==> src/rtl/uparc_mem_stage.sv <==
// Memory-access stage of the Ultiparc pipeline: runs the data-bus transaction and aligns load data.
// Optional feature: define UPARC_MEM_BUS_TIMEOUT_EN to abort bus commands left unanswered for 255 cycles.
module uparc_mem_stage (
  input  logic        clk,
  input  logic        rst,
  input  logic        i_valid,
  output logic        o_ready,
  input  logic        i_ld,
  input  logic        i_st,
  input  logic [1:0]  i_size,
  input  logic        i_sext,
  input  logic [31:0] i_alu_res,
  input  logic [31:0] i_wdata,
  input  logic [4:0]  i_rd,
  output logic        o_valid,
  output logic [31:0] o_result,
  output logic [4:0]  o_rd,
  output logic        o_addr_err,
  output logic        o_bus_err,
  output logic [31:0] o_dbus_addr,
  output logic [1:0]  o_dbus_cmd,
  output logic [3:0]  o_dbus_be,
  output logic [31:0] o_dbus_wdata,
  input  logic        i_dbus_rdy,
  input  logic [31:0] i_dbus_rdata,
  input  logic        i_dbus_err
);

  typedef enum logic [1:0] {S_IDLE = 2'd0, S_BUS = 2'd1, S_RESP = 2'd2} state_t;

  localparam logic [1:0] CMD_IDLE  = 2'b00;
  localparam logic [1:0] CMD_READ  = 2'b01;
  localparam logic [1:0] CMD_WRITE = 2'b10;

  state_t      r_state;
  logic        r_ld;
  logic        r_sext;
  logic [1:0]  r_size;
  logic [1:0]  r_alo;
  logic [4:0]  r_rd;

  logic        w_mem;
  logic        w_misal;
  logic        w_timeout;
  logic [3:0]  w_be;
  logic [31:0] w_wdata;
  logic [7:0]  w_byte;
  logic [15:0] w_half;
  logic [31:0] w_load_val;

  assign o_ready = (r_state == S_IDLE);
  assign w_mem   = i_ld | i_st;
  // size 11 behaves as a word, so bit 1 alone selects word alignment rules
  assign w_misal = i_size[1] ? (i_alu_res[1:0] != 2'b00) : (i_size[0] & i_alu_res[0]);

  always_comb begin
    w_be    = 4'b1111;
    w_wdata = i_wdata;
    case (i_size)
      2'b00: begin
        w_be    = 4'b0001 << i_alu_res[1:0];
        w_wdata = {4{i_wdata[7:0]}};
      end
      2'b01: begin
        w_be    = 4'b0011 << i_alu_res[1:0];
        w_wdata = {2{i_wdata[15:0]}};
      end
      default: ;
    endcase
  end

  // Lane selection works straight off the bus so the result is registered on the rdy edge.
  always_comb begin
    case (r_alo)
      2'd1:    w_byte = i_dbus_rdata[15:8];
      2'd2:    w_byte = i_dbus_rdata[23:16];
      2'd3:    w_byte = i_dbus_rdata[31:24];
      default: w_byte = i_dbus_rdata[7:0];
    endcase
    w_half = r_alo[1] ? i_dbus_rdata[31:16] : i_dbus_rdata[15:0];
    case (r_size)
      2'b00:   w_load_val = {{24{r_sext & w_byte[7]}}, w_byte};
      2'b01:   w_load_val = {{16{r_sext & w_half[15]}}, w_half};
      default: w_load_val = i_dbus_rdata;
    endcase
  end

`ifdef UPARC_MEM_BUS_TIMEOUT_EN
  logic [7:0] r_tmo;
  // r_tmo counts BUS cycles from 0; the 255th unanswered cycle ends the command
  assign w_timeout = (r_tmo == 8'd254);
  always_ff @(posedge clk) begin
    if (rst || r_state != S_BUS) r_tmo <= 8'd0;
    else                         r_tmo <= r_tmo + 8'd1;
  end
`else
  assign w_timeout = 1'b0;
`endif

  always_ff @(posedge clk) begin
    if (rst) begin
      r_state      <= S_IDLE;
      o_valid      <= 1'b0;
      o_addr_err   <= 1'b0;
      o_bus_err    <= 1'b0;
      o_result     <= 32'd0;
      o_rd         <= 5'd0;
      o_dbus_cmd   <= CMD_IDLE;
      o_dbus_be    <= 4'd0;
      o_dbus_addr  <= 32'd0;
      o_dbus_wdata <= 32'd0;
      r_ld         <= 1'b0;
      r_sext       <= 1'b0;
      r_size       <= 2'd0;
      r_alo        <= 2'd0;
      r_rd         <= 5'd0;
    end else begin
      o_valid    <= 1'b0;
      o_addr_err <= 1'b0;
      o_bus_err  <= 1'b0;
      case (r_state)
        S_IDLE: begin
          if (i_valid) begin
            if (!w_mem) begin
              o_valid  <= 1'b1;
              o_result <= i_alu_res;
              o_rd     <= i_rd;
            end else if (w_misal) begin
              o_valid    <= 1'b1;
              o_addr_err <= 1'b1;
              o_result   <= 32'd0;
              o_rd       <= 5'd0;
            end else begin
              o_dbus_cmd   <= i_ld ? CMD_READ : CMD_WRITE;
              o_dbus_addr  <= {i_alu_res[31:2], 2'b00};
              o_dbus_be    <= w_be;
              o_dbus_wdata <= w_wdata;
              r_ld         <= i_ld;
              r_sext       <= i_sext;
              r_size       <= i_size;
              r_alo        <= i_alu_res[1:0];
              r_rd         <= i_rd;
              r_state      <= S_BUS;
            end
          end
        end
        S_BUS: begin
          if (i_dbus_rdy || w_timeout) begin
            o_dbus_cmd <= CMD_IDLE;
            o_dbus_be  <= 4'd0;
            o_valid    <= 1'b1;
            r_state    <= S_RESP;
            if (!i_dbus_rdy || i_dbus_err) begin
              o_bus_err <= 1'b1;
              o_result  <= 32'd0;
              o_rd      <= 5'd0;
            end else if (r_ld) begin
              o_result <= w_load_val;
              o_rd     <= r_rd;
            end else begin
              o_result <= 32'd0;
              o_rd     <= 5'd0;
            end
          end
        end
        S_RESP:  r_state <= S_IDLE;
        default: r_state <= S_IDLE;
      endcase
    end
  end

endmodule

==> config.mk <==
export PLATFORM = ihp-sg13g2
export DESIGN_NAME = uparc_mem_stage
export DESIGN_NICKNAME = d
export VERILOG_FILES = /design/src/rtl/uparc_mem_stage.sv
export SDC_FILE = /design/constraint.sdc
export NUM_CORES = 1
export LEC_CHECK = 0
export ABC_AREA = 1
export BUFFER_PORTS_ARGS = -buffer_cell sg13g2_buf_1
export CELL_PAD_IN_SITES_DETAIL_PLACEMENT = 1
export CELL_PAD_IN_SITES_GLOBAL_PLACEMENT = 1
export CORE_ASPECT_RATIO = 0.75
export CORE_MARGIN = 24
export CORE_UTILIZATION = 35
export DETAILED_ROUTE_END_ITERATION = 12
export MAX_ROUTING_LAYER = Metal4
export PLACE_DENSITY = 0.75
export SLEW_MARGIN = 15
export SYNTH_ARGS = -nofsm -noshare
export SYNTH_HDL_FRONTEND = slang
export SYNTH_SLANG_ARGS = --single-unit
export TNS_END_PERCENT = 50
==> constraint.sdc <==
create_clock -name clk -period 1.25 [get_ports clk]
set_input_delay 0.25 -clock clk [delete_from_list [all_inputs] [get_ports clk]]
set_output_delay 0.25 -clock clk [all_outputs]
set_load 0.01 [all_outputs]
Word-level counts from Yosys, hierarchy flattened
Cells that the tools add are included.

Flip-flop bits (word level): 121. Input port bits: 111.

Reductions and logical operators: 13. Multiplexer cells: 42. Equality and inequality tests: 11. Bitwise operators: 10. Shift-type cells: 2.

Operators with widths (count): two-way mux 32 bit (6); one-hot mux 32 bit (2 select lines) (3); two-way mux 5 bit (6); one-hot mux 8 bit (3 select lines) (1); two-way mux 2 bit (9); two-way mux 16 bit (1); two-way mux 4 bit (4); one-hot mux 4 bit (2 select lines) (2); AND reduction 4 bit (3); one-hot mux 5 bit (2 select lines) (1); equality test 2 x 1 -> 1 bit, second input constant (4); one-hot mux 2 bit (2 select lines) (2); zero test 2 bit (3); two-way mux 1 bit (6); inequality test 2 bit, second input constant (3); NOT 1 bit (6); AND reduction 5 bit (1); equality test 2 bit, second input constant (2); nonzero test 2 bit (2); OR reduction 4 bit (1); left shift 1 x 2 -> 4 bit, first input constant (1); left shift 2 x 2 -> 4 bit, first input constant (1); AND 1 bit (3); inequality test 3 x 2 -> 1 bit, second input constant (1); 6 further kinds (6).

Depth between registers and ports, before layout
Gate-level depths: netlist of the first run.

Word-level depth: 8. Mapped depth: 11. Gate-level depth less buffers: 9.

Worst setup path before layout of the first run
OpenSTA, ideal clock, no wires.

Kind: input -> register. Start point: input i_alu_res[1]. End point: register o_result[23]. Stages on the path: 10. Library setup time: 123 ps. Setup slack: 183 ps. Data required time: 1127 ps. Arrival: 943 ps. Buffers on the path: 3. Path through: nor2_1 > nor2_1 > o21ai_1 > buf_2 > nand2_2 > buf_8 > inv_8 > buf_4 > nor2_1 > a21oi_1.

Cells in the longest elaborated chain, start to end: 4.

RTL lines: start: declaration (line 12) `input logic [31:0] i_alu_res,`; nonzero test 2 bit (line 54) `assign w_misal = i_size[1] ? (i_alu_res[1:0] != 2'b00) : (i_size[0] & i_alu_res[0]);`; two-way mux 1 bit (line 54); inequality test 3 x 2 -> 1 bit (no source line); AND reduction 4 bit (no source line); end signal: assignment (line 126) `o_result <= i_alu_res;`; end signal: assignment (line 158) `o_result <= w_load_val;`; end: declaration (line 16) `output logic [31:0] o_result,`.

No other way between the ends. A chain may end at the register's enable or synchronous reset.

Worst setup path in the final report of the first run
Start point: register r_state[0]. End point: register o_result[24].

Cells in the longest elaborated chain, start to end: 3. Elaborated cells between the ends (all ways): 8. Those cells by class: eq/ne: 4; mux: 1; reduce/logical: 3.

RTL lines: start: declaration (line 35) `state_t r_state;`; start signal: assignment (line 102) `r_state <= S_IDLE;`; start signal: assignment (line 143) `r_state <= S_BUS;`; start signal: assignment (line 152) `r_state <= S_RESP;`; equality test 2 x 1 -> 1 bit / zero test 2 bit (equally long branches) (line 121) `case (r_state)`; inequality test 2 bit (no source line), or another cell as far along; AND reduction 4 bit (no source line).

Parallel ways exist; a longest one is shown, timed or not.

==> results.md, run 1 <==
Yosys:
- In this run the mean area of a mapped cell was ~14 um^2.
- The combinational family with the most area after synthesis is simple AND/OR/NAND/NOR gates.
- The basic-gate share of the synthesized area counting and, or, nand and nor cells is 0.207.
- Of the total synthesized cell area, the portion taken by XOR and XNOR cells is 0.
- Of the post-synthesis cell area, the dominant cell type holds 0.502.
- By area the synthesized netlist is led by dfrbpq_1 (50%), a21oi_1 (11%), o21ai_1 (8.1%), nand2_1 (7.7%), nor2_1 (4.9%).
- dfrbpq_1 takes more of the synthesized area than any other cell.
- Of the synthesized area, sequential elements account for 0.502.
- The number of synthesized register bits is about 120.
- The number of unique standard cell types used by synthesis is 28.
- The multiplexer share of the synthesized area is 0.
- The area of the mapped netlist is 11800 um^2.
- The share of the synthesized area in compound gates (AO/OA/AOI/OAI) was 0.205.
- The yosys synthesis warning count is 1.
- Synthesis produced a netlist whose cell count is 820.

Power:
- The maximum vdd drop is about 14 mV.
- The analysis attributes to cell leakage a power of 970 nW.
- Power spread over the standard cell area amounts to 741 nW/um^2.

Critical path:
- STA classifies the critical path startpoint as a register.
- The critical-path maximum fanout is 8.
- The maximum cell stage delay along the critical path is ~0.18 ns.
- Data arrives at the worst endpoint at 1.38 ns.
- The slowest stage of the critical path is the dfrbpq_1 cell.
- The required arrival time at the worst endpoint is about 1.5 ns.
- The kind of end point of the critical path is a register.
- The signal on the critical path passes through nor2b_2 -> nand2_1 -> nor3_2 -> buf_2 -> buf_4 -> nand2_1 -> a21oi_1.
- The most numerous cell type found on the critical path is nand2_1.
- The critical path in this run is classified as reg2reg.

STA:
- The number of max-fanout violations in the final report is 1.
- Of the available clock period, the critical path in the final layout requires 0.914.
- The total negative setup slack is 0 ns.
- The worst hold slack after final layout is just under 0.07 ns.
- Clock skew on the completed layout was measured at around 0.0054 ns.
- In this run the tightest slew margin relative to its limit is 0.912.
- The worst path in the final design needs a cycle of about 1.1 ns, including I/O delays and setup.
- Setup repair after global routing left no endpoint under its margin.
- The final worst setup slack is between 0.1 and 0.15 ns.
- The number of endpoints with negative hold slack in the final report is 0.
- The number of endpoints failing setup at the final stage is 0.
- The transition time at the pin with the least slew margin is 0.221 ns.
- The fmax is 0.875 GHz.
- The number of max-slew violations in the final report is 0.

Floorplanning:
- From bottom edge to top edge, the die measures 207 um.
- During tapcell insertion the tool placed 0 well taps.
- The width of the chip is 260 um.
- The number of top-level pins is 222.
- The standard-cell row count is 41.
- The initial core utilization is 0.360.
- The area of the core is 32800 um^2.
- The floorplan step defined a die boundary enclosing 53900 um^2.

Drt:
- The detailed-routing iteration count for the pre-antenna-repair pass is 4.
- The via count is 6703.
- In the routed layout, each cell is associated on average with a via count of 5.25.
- The topmost layer with routed signal wires is Metal4.
- Summed over all layers, the routed wires come to about 36 mm.
- After detailed routing, the Metal4 layer carries ~360 um of wire.
- The routed length on Metal2 is about 19 mm.
- The detailed-route DRC error count is 0.
- Summed over all nets, wire length on Metal3 after detailed routing comes to 16.3 mm.
- The wire length per cell after detailed routing is 27.8 um.
- The antenna violation net count after detailed routing is 0.
- The first-iteration detailed-routing DRC count is 257.

Placement:
- In this run the tool buffered the top-level ports with 219 buffer cells.
- At the placement stage, the worst setup path has a slack of -0.136 ns.
- After detailed placement, the design holds a cell count of around 1200.
- Once detailed placement completed, the half-perimeter wirelength came to ~30 mm.
- The routability congestion estimate from global placement is about 0.71.

Job:
- Across the run, the number of max-cap violations was 0.

CTS:
- TritonCTS built the clock tree.
- Counting along the longest clock path gives a buffer depth of 3.
- For the worst-skew pair, the clock arrives at the later sink with an insertion delay of 0.36 ns.
- The clock transition at the registers of the reported paths is 0.02 ns.
- The root buffer cell chosen for the clock tree is buf_8.
- The total CTS buffers is 49.
- The H-tree depth is 5.
- The CTS sink count is 121.

Cells and area:
- The post-synthesis to final-layout area growth is 41.8%.
- In the final layout, flip-flops and latches occupy between 5000 and 6000 um^2.
- The area occupied by multi-input gates is 4880 um^2.
- The count of placed standard cells in the final layout, fillers left out is 1277.
- Of the cells placed in the final design, the portion with a size suffix greater than 1 is 0.0995.
- The antenna diode count is 0.
- After filler insertion, the fill cell instance count of the layout stands at roughly 2400.
- The final layout contains about 1400 nets.

GRT:
- The largest net degree at the start of global routing is 17.
- The initial antenna violation count was 0.
- In the global route stage, overall resource usage came out at 0.121.
- Global routing finished with a remaining overflow of 0.
- The via count of the first global-routing pass is between 7000 and 8000.
- The wire length of the first global-routing pass is 52.8 mm.

Status:
- The checks that failed: max-fanout violations.
- The flow ran to the end, but the final reports show violations.

Worst hold path:
- The worst hold path belongs to the class in2reg.
[power by group]
part | switching, mW | internal, mW
sequential | 0.0986 | 5.63
combinational | 0.801 | 0.558
clock | 1.52 | 3.80
[metrics by stage]
stage                     power (mW)   util  instance area, um^2
final                           12.4  0.511                16800
after global routing            12.9  0.511                16800
after CTS                       12.5  0.510                16700
after detailed placement        7.13  0.463                15200
after global placement          7.09  0.463                15200
after floorplan                 6.45      -                12700
[critical path: cells and delay by family (launching register included)]
kind | cells | cell delay, ns
simple gates | 4 | 0.47
compound gates | 1 | 0.07
buf+inv | 2 | 0.29
flops | 1 | 0.18
[sequential cells by signal, indices dropped and copies added, names as in the netlist]
| signal | cells |
|---|---|
| o_addr_err | 1 |
| o_valid | 1 |
| o_dbus_wdata | 32 |
| r_sext | 1 |
| o_dbus_cmd | 2 |
| r_rd | 5 |
| o_result | 32 |
| r_state | 2 |
| o_bus_err | 1 |
| r_alo | 2 |
| o_dbus_addr | 30 |
| r_ld | 1 |
| o_rd | 5 |
| o_dbus_be | 4 |
| r_size | 2 |
[cells by family (layout without fill, tap and decap cells)]
logic type | after synthesis | in the layout
AO/OA/AOI/OAI | 261 | 261
other | 2 | 123
AND/OR/NAND/NOR | 298 | 298
flip-flops | 121 | 121
buffers and inverters | 138 | 474
[cells in the final DEF, fill, tap and decap left out, drive strengths merged]
cell and n:
tiehi 121, a221oi 8, nor4 2, nand3 29
inv 82, o21ai 105, nand2b 14, a22oi 5
tielo 2, nand2 129, buf 392, a21oi 143
nor2b 14, nor3 3, dfrbpq 121, and2 1
nand3b 24, nor2 82
[Yosys cell counts]
library cell    n
a21oi_1       143
a221oi_1        8
a22oi_1         5
and2_1          1
buf_1          33
buf_2          22
buf_4           6
buf_8           2
dfrbpq_1      121
inv_1          70
inv_2           3
inv_4           1
inv_8           1
nand2_1       125
nand2_2         4
nand2b_1       14
nand3_1        29
nand3b_1       24
nor2_1         80
nor2_2          2
nor2b_1        12
nor2b_2         2
nor3_1          2
nor3_2          1
nor4_1          2
o21ai_1       105
tiehi           1
tielo           1
[worst paths after layout]
path                                       from               to  slack, ns  cells past startpoint
worst min register to register  o_dbus_addr[11]  o_dbus_addr[11]       0.28                      2
worst max register to register       r_state[0]     o_result[24]       0.11                      7
worst min-delay path              i_alu_res[27]  o_dbus_addr[27]       0.07                      3
worst max-delay path                 r_state[0]     o_result[24]       0.11                      7
[final cells by class]
| type | instances | share of cell area |
|---|---|---|
| clock buffer | 49 | 0.0898 |
| inverter | 75 | 0.0258 |
| sequential | 121 | 0.354 |
| multi-input combinational | 559 | 0.291 |
| timing repair buffer | 343 | 0.184 |
| clock inverter | 7 | 0.00227 |
| tie | 123 | 0.0533 |
[repair_timing]
action | 4_1_cts | 5_1_grt
endpoints found under the setup margin | 0 | 33
hold buffers | 0 | 0
resized for setup | 0 | 6
setup buffers | 0 | 1
[metal layers]
metal	track usage	vias to the layer above
Metal1	-	3600
Metal2	0.209	3047
Metal3	0.144	56
Metal4	0.000981	0
Metal5	-	-
No activity file was read; power rests on OpenSTA's default activity.
==> run 2: changes to the inputs <==
SETUP_SLACK_MARGIN = 0.4   (was not set)
==> results.md, run 2 (synthesis results as in run 1) <==
Cells and area:
- The count of placed standard cells in the final layout, fillers left out is 1322 (+3.5%).
- The proportion of layout cells with a drive suffix above 1 is 0.213 (+0.113).
- The post-synthesis to final-layout area growth is 60.6%.
- The largest registers in the layout are o_dbus_wdata x32, o_result x32, o_dbus_addr x30.
- The antenna diode count is 0 (unchanged).
- Leaving out fill and tap cells, the most frequent cell in the layout is buf_1.
- The net count of the finished layout is 1428 (+3.3%).
- In the layout the commonest cells are buf_1 (278), tiehi (121), dfrbpq_1 (115), o21ai_1 (105), a21oi_1 (100).
- The final standard cell area without fillers is 19000 um^2 (+13%).
- The filler cell count is 2244 (-6.9%).

STA:
- The number of max-fanout violations in the final report is 1 (unchanged).
- The number of endpoints with negative hold slack in the final report came to 0 (unchanged).
- The fmax was 0.921 GHz (+5.3%).
- The post-route clock period utilization is 0.869 (-0.0458).
- The total negative setup slack is 0 ns (unchanged).
- The number of endpoints failing setup at the final stage was 0 (unchanged).
- The time the final worst path needs with I/O delays and setup is 1.09 ns (-0.0573 ns).
- The worst hold slack after final layout is 0.0599 ns (-0.00860 ns).
- The transition time at the pin with the least slew margin was 0.278 ns (+0.0566 ns).
- The final worst setup slack came to 0.164 ns (+0.0573 ns).
- Setup repair after global routing could not meet its margin everywhere.
- The final worst clock skew is 0.00665 ns (+0.00130 ns).
- The headroom to the max-slew limit came to 0.889 (-0.0226).
- The number of max-slew violations in the final report is 0 (unchanged).

GRT:
- The largest net degree at the start of global routing is 17 (unchanged).
- The total grt overflow was 0 (unchanged).
- The overall routing resource usage is 0.133 (+0.0121).
- The via count of the first global-routing pass is 7730 (+3.9%).
- The wire length of the first global-routing pass came to 58.1 mm (+10%).
- The initial antenna violation count is 0 (unchanged).

CTS:
- The clock insertion delay at the later pin of the skew report is 0.37 ns (about the same).
- The number of hold buffers added after CTS came to 0 (unchanged).
- The clock transition at the registers of the reported paths is 0.03 ns (about the same).
- The TritonCTS clock tree is done.
- The clock tree buffer depth is 3 (unchanged).
- The CTS sink count is 121 (unchanged).
- The tree is rooted in a buf_8.
- The H-tree depth came to 5 (unchanged).
- The total CTS buffers came to 49 (unchanged).

Placement:
- The port buffer count is 219 (unchanged).
- The post-placement setup slack was -0.0610 ns (+0.0747 ns).
- The half-perimeter wire length after placement was 30.0 mm (+0.91%).
- The routability congestion estimate from global placement is 0.708 (-0.21%).
- The number of placed cells counting well taps came to 1211 (-0.74%).
- The post-placement cell area is 15200 um^2 (+0.36%).

Floorplanning:
- The standard-cell row count was 41 (unchanged).
- The number of well-tap cells placed is 0 (unchanged).
- The die footprint came to 53900 um^2 (unchanged).
- The area of the core came to 32800 um^2 (unchanged).
- The number of top-level pins is 222 (unchanged).
- The initial core utilization was 0.360 (unchanged).
- The overall die height was 207 um (unchanged).
- The width of the chip is 260 um (unchanged).

Critical path:
- STA classifies the critical path endpoint as a register.
- The worst setup path is launched from a register.
- The maximum cell stage delay along the critical path came to 0.19 ns (about the same).
- The combined buffer and inverter count along the critical path is 4 (+2).
- The worst setup slack for register-to-register paths is 0.16 ns (+0.06 ns).
- The required arrival time at the worst endpoint is 1.49 ns (about the same).
- The startpoint-to-endpoint class of the critical path is reg2reg.
- The critical-path maximum fanout came to 8 (unchanged).
- The data arrival time of the worst path came to 1.33 ns (-0.05 ns).
- Among the stages of the critical path, the cell type that occurs most often is buf_1.
- The cell with the largest stage delay on the worst path is dfrbpq_2.
- Traced cell by cell, the critical path runs through nor2b_2 -> nand2_2 -> buf_1 -> buf_1 -> buf_4 -> buf_8 -> nand3b_1 -> nand2_1 -> a21oi_2.
- Grouping stages by cell kind, the critical path spends the most delay in buffers and inverters.

Drt:
- The amount of wire on Metal3 after detailed routing is 16.7 mm (+2.6%).
- The via-per-instance ratio was 5.38 (+2.5%).
- The wire length per cell after detailed routing is 30.0 um (+7.8%).
- The routed wire length on Metal4 came to 750 um (+110%).
- The detailed-route DRC error count came to 0 (unchanged).
- The antenna violation net count after detailed routing is 0 (unchanged).
- The first-iteration detailed-routing DRC count came to 328 (+28%).
- The total detailed-routing wirelength is 39.7 mm (+12%).
- The via count is 7110 (+6.1%).
- The detailed-routing iteration count for the pre-antenna-repair pass is 5 (+1).
- The routed length on Metal2 is 22.2 mm (+18%).

Status:
- The flow ran to the end, but the final reports show violations.
- The final reports fail on max-fanout violations.

Job:
- The number of maximum-capacitance violations is 0 (unchanged).

Power:
- The register share of total power is 0.445 (-0.017).
- The cell leakage power is 892 nW (-8.1%).
- The net switching power is 2.62 mW (+8.3%).
- The combinational group share of total power is 0.139 (+0.029).
- The maximum vdd drop came to 21.1 mV (+46%).
- The fraction of power consumed by the clock network is 0.417 (-0.012).
- The power per cell area is 681 nW/um^2 (-8.1%).
- The internal portion of total power is 10.3 mW (+3.1%).
- The switching part of the total power was 0.203 (+0.00792).

Worst hold path:
- The type of the most critical hold path is in2reg.
-- run 2: cell count changes in the layout (fill, tap and decap cells not counted), sizes merged --
cell  previous run  this run
buf            392       437
-- run 2: area by class of cell --
class                      instances  area, um^2  area share
tie                              123         893      0.0471
timing repair buffer             388        4810       0.254
sequential                       121        5940       0.313
multi-input combinational        559        5310       0.280
inverter                          75         481      0.0253
clock inverter                     7        38.1     0.00201
clock buffer                      49        1500      0.0793
-- run 2: worst register-to-register path, stage delays in order (launching register included) --
cell,delay [ns]
dfrbpq_2,0.19
nor2b_2,0.12
nand2_2,0.09
buf_1,0.09
buf_1,0.07
buf_4,0.10
buf_8,0.10
nand3b_1,0.05
nand2_1,0.07
a21oi_2,0.07
-- run 2: per-stage QoR --
stage / utilization / total power, mW
finish: 0.578 / 12.9
global placement: 0.464 / 7.10
floorplan: - / 6.56
detailed placement: 0.464 / 7.13
CTS: 0.571 / 12.9
global route: 0.578 / 13.4
-- run 2: repair_timing --
action | CTS | global route
setup buffers | 46 | 9
endpoints found under the setup margin | 228 | 229
pin swaps | 38 | 15
gates resized for setup | 199 | 33
-- run 2: per-layer routing --
layer / track usage / part of all wire
Metal2: 0.248 / 0.56
Metal3: 0.146 / 0.42
Metal4: 0 / 0.019
Metal5: - / 0
-- run 2: final timing paths --
kind | startpoint | end | cells after the start
max | r_state[0] | o_result[25] | 9
min | i_alu_res[26] | o_dbus_addr[26] | 3
max reg2reg | r_state[0] | o_result[25] | 9
min reg2reg | o_dbus_addr[11] | o_dbus_addr[11] | 2
-- run 2: power groups by stage --
stage,Sequential [mW],Combinational (mW),Clock (mW)
3_3_place_gp,5.77,1.33,0
6_report,5.75,1.79,5.39
5_1_grt,5.77,1.96,5.62
2_1_floorplan,5.81,0.755,0
4_1_cts,5.75,1.72,5.42
3_5_place_dp,5.78,1.35,0
==> run 3: changes to the inputs <==
GPL_TIMING_DRIVEN = 0   (was not set)
==> results.md, run 3 (synthesis results as in run 1) <==
Status:
- The final reports fail on max-fanout violations, negative setup slack.
- The flow ran to the end, but the final reports show violations.

STA:
- Setup repair after global routing could not meet its margin everywhere.
- The number of max-fanout violations in the final report is 1 (unchanged).
- The number of max-slew violations in the final report is 0 (unchanged).
- The fmax is 0.772 GHz (-16%).
- The final worst clock skew is 0.00746 ns (+0.000803 ns).
- The post-route clock period utilization is 1.04 (+0.168).
- The number of endpoints failing setup at the final stage is 42 (+42).
- The number of endpoints with negative hold slack in the final report came to 0 (unchanged).
- The headroom to the max-slew limit is 0.887 (-0.00211).
- The final worst setup slack came to -0.0457 ns (-0.210 ns).
- The time the final worst path needs with I/O delays and setup is 1.30 ns (+0.210 ns).
- The transition time at the pin with the least slew margin was 0.283 ns (+0.00530 ns).

Cells and area:
- The antenna diode count was 0 (unchanged).
- In the final layout, the registers with the most flip-flops are o_dbus_wdata x32, o_result x32, o_dbus_addr x30.
- The area growth from synthesis to layout is 80.4%.
- The commonest non-fill, non-tap cell in the layout is buf_1.
- The final standard cell area without fillers is 21300 um^2 (+12%).
- The net count of the finished layout was 1451 (+1.6%).
- The filler cell count is 2085 (-7.1%).
- The share of the core filled with cells is 0.650 (+0.0714).
- The proportion of layout cells with a drive suffix above 1 is 0.367 (+0.154).
- The top cell types in the final layout, fill and taps aside, are buf_1 (177), buf_8 (122), tiehi (121), o21ai_1 (105), nand2_1 (98).

Drt:
- The via count is 8094 (+14%).
- The wire length per cell after detailed routing came to 39.0 um (+30%).
- The detailed-routing iteration count for the pre-antenna-repair pass came to 4 (-1).
- The total detailed-routing wirelength is 52.5 mm (+32%).
- The antenna violation net count after detailed routing is 0 (unchanged).
- The via-per-instance ratio is 6.02 (+12%).
- The detailed-route DRC error count was 0 (unchanged).
- The first-iteration detailed-routing DRC count is 589 (+80%).

Power:
- The combinational group share of total power is 0.179 (+0.040).
- The net switching power is 2.95 mW (+12%).
- The fraction of power consumed by the clock network is 0.397 (-0.020).
- The cell leakage power was 814 nW (-8.8%).
- The internal portion of total power is 10.8 mW (+4.6%).
- The power per cell area is 644 nW/um^2 (-5.5%).
- The maximum vdd drop is 18.8 mV (-11%).
- The register share of total power is 0.424 (-0.021).
- The switching part of the total power is 0.215 (+0.0119).

GRT:
- The Metal3 global-route usage is 0.181 (+0.0349).
- The via count of the first global-routing pass is 8082 (+4.6%).
- The most crowded layer after global routing is Metal2.
- The wire length of the first global-routing pass is 65.4 mm (+12%).
- The total grt overflow came to 0 (unchanged).
- The initial antenna violation count is 0 (unchanged).
- The overall routing resource usage is 0.153 (+0.0204).
- The global-route track usage on Metal4 is 0.00303 (+0.00303).
- The global routing usage on Metal2 came to 0.266 (+0.0189).
- The largest net degree at the start of global routing is 17 (unchanged).

Floorplanning:
- The die footprint is 53900 um^2 (unchanged).
- The width of the chip came to 260 um (unchanged).
- The number of well-tap cells placed is 0 (unchanged).
- The standard-cell row count is 41 (unchanged).
- The area of the core was 32800 um^2 (unchanged).
- The initial core utilization came to 0.360 (unchanged).
- The overall die height came to 207 um (unchanged).
- The number of top-level pins is 222 (unchanged).

Critical path:
- The critical path in this run is classified as reg2reg.
- The required arrival time at the worst endpoint was 1.49 ns (about the same).
- The data arrival time of the worst path was 1.54 ns (+0.21 ns).
- The kind of end point of the critical path is a register.
- The critical-path maximum fanout was 8 (unchanged).
- The type of origin of the critical path is a register.

CTS:
- The H-tree depth is 5 (unchanged).
- The CTS sink count is 121 (unchanged).
- The clock transition at the registers of the reported paths was 0.03 ns (about the same).
- The clock tree buffer depth is 3 (unchanged).
- The total CTS buffers is 49 (unchanged).
- The clock insertion delay at the later pin of the skew report was 0.38 ns (about the same).
- In this run the clock root is driven by a buf_8.
- The TritonCTS clock tree is done.

Placement:
- The routability congestion estimate from global placement is 0.709 (+0.21%).
- The half-perimeter wire length after placement is 34.5 mm (+15%).
- The port buffer count was 218 (-0.46%).
- The post-placement cell area is 15200 um^2 (-0.56%).

Job:
- The number of maximum-capacitance violations came to 0 (unchanged).

Worst hold path:
- The tightest min-delay check is of the in2reg type.
==> run 3: layout make-up <==
class	count	area [um^2]	area share
Sequential cell	121	6030	0.283
Timing Repair Buffer	348	5440	0.255
Clock inverter	7	38.1	0.00179
Multi-Input combinational cell	559	5500	0.258
Buffer	63	1430	0.0670
Inverter	75	479	0.0225
Tie cell	123	893	0.0419
Clock buffer	49	1500	0.0706
==> run 3: power groups by stage <==
| stage | registers, mW | clock network [mW] | logic (mW) |
|---|---|---|---|
| final | 5.82 | 5.45 | 2.46 |
| after global routing | 5.84 | 5.68 | 2.61 |
| after CTS | 5.73 | 5.40 | 1.92 |
| after detailed placement | 5.77 | 0 | 1.41 |
| after global placement | 5.76 | 0 | 1.31 |
| after floorplan | 5.81 | 0 | 0.755 |
==> run 3: final timing paths <==
| kind | from | cells past startpoint | slack (ns) | to |
|---|---|---|---|---|
| max | r_state[0] | 10 | -0.05 | o_result[21] |
| min | i_alu_res[27] | 3 | 0.07 | o_dbus_addr[27] |
| max reg2reg | r_state[0] | 10 | -0.05 | o_result[21] |
| min reg2reg | o_dbus_addr[9] | 2 | 0.29 | o_dbus_addr[9] |
==> run 3: timing repair <==
item / 4_1_cts / 5_1_grt
setup endpoints to repair: 229 / 229
setup buffers: 52 / 19
pin swaps: 53 / 44
hold buffers: 0 / 0
gates cloned: 0 / 0
resized for setup: 291 / 299
==> run 3: through the flow <==
stage          power [mW]  hold slack [ns]  setup TNS (ns)  cells  setup WS, ns
2_1_floorplan        6.56            0.266               0    941         0.230
3_3_place_gp         7.07            0.274           -3.68   1159        -0.129
3_5_place_dp         7.18            0.278          -49.68   1218        -0.674
4_1_cts              13.1           0.0440               0   1326        0.0433
5_1_grt              14.1           0.0428           -4.39   1345        -0.104
6_report             13.7           0.0654          -0.785   1345       -0.0457
==> run 3: worst max-delay path: stages (launching register included) <==
cell and delay [ns]:
dfrbpq_2 0.20, nor2b_2 0.15, nand2_2 0.08, buf_8 0.09, nor3_2 0.12, buf_2 0.15, buf_8 0.09, buf_16 0.07
buf_16 0.07, nand2_2 0.07, a21oi_2 0.07
==> run 3: layer usage <==
metal	share of wire	wire, um
Metal2	0.51	26900
Metal3	0.42	22200
Metal4	0.064	3350
Metal5	0	0
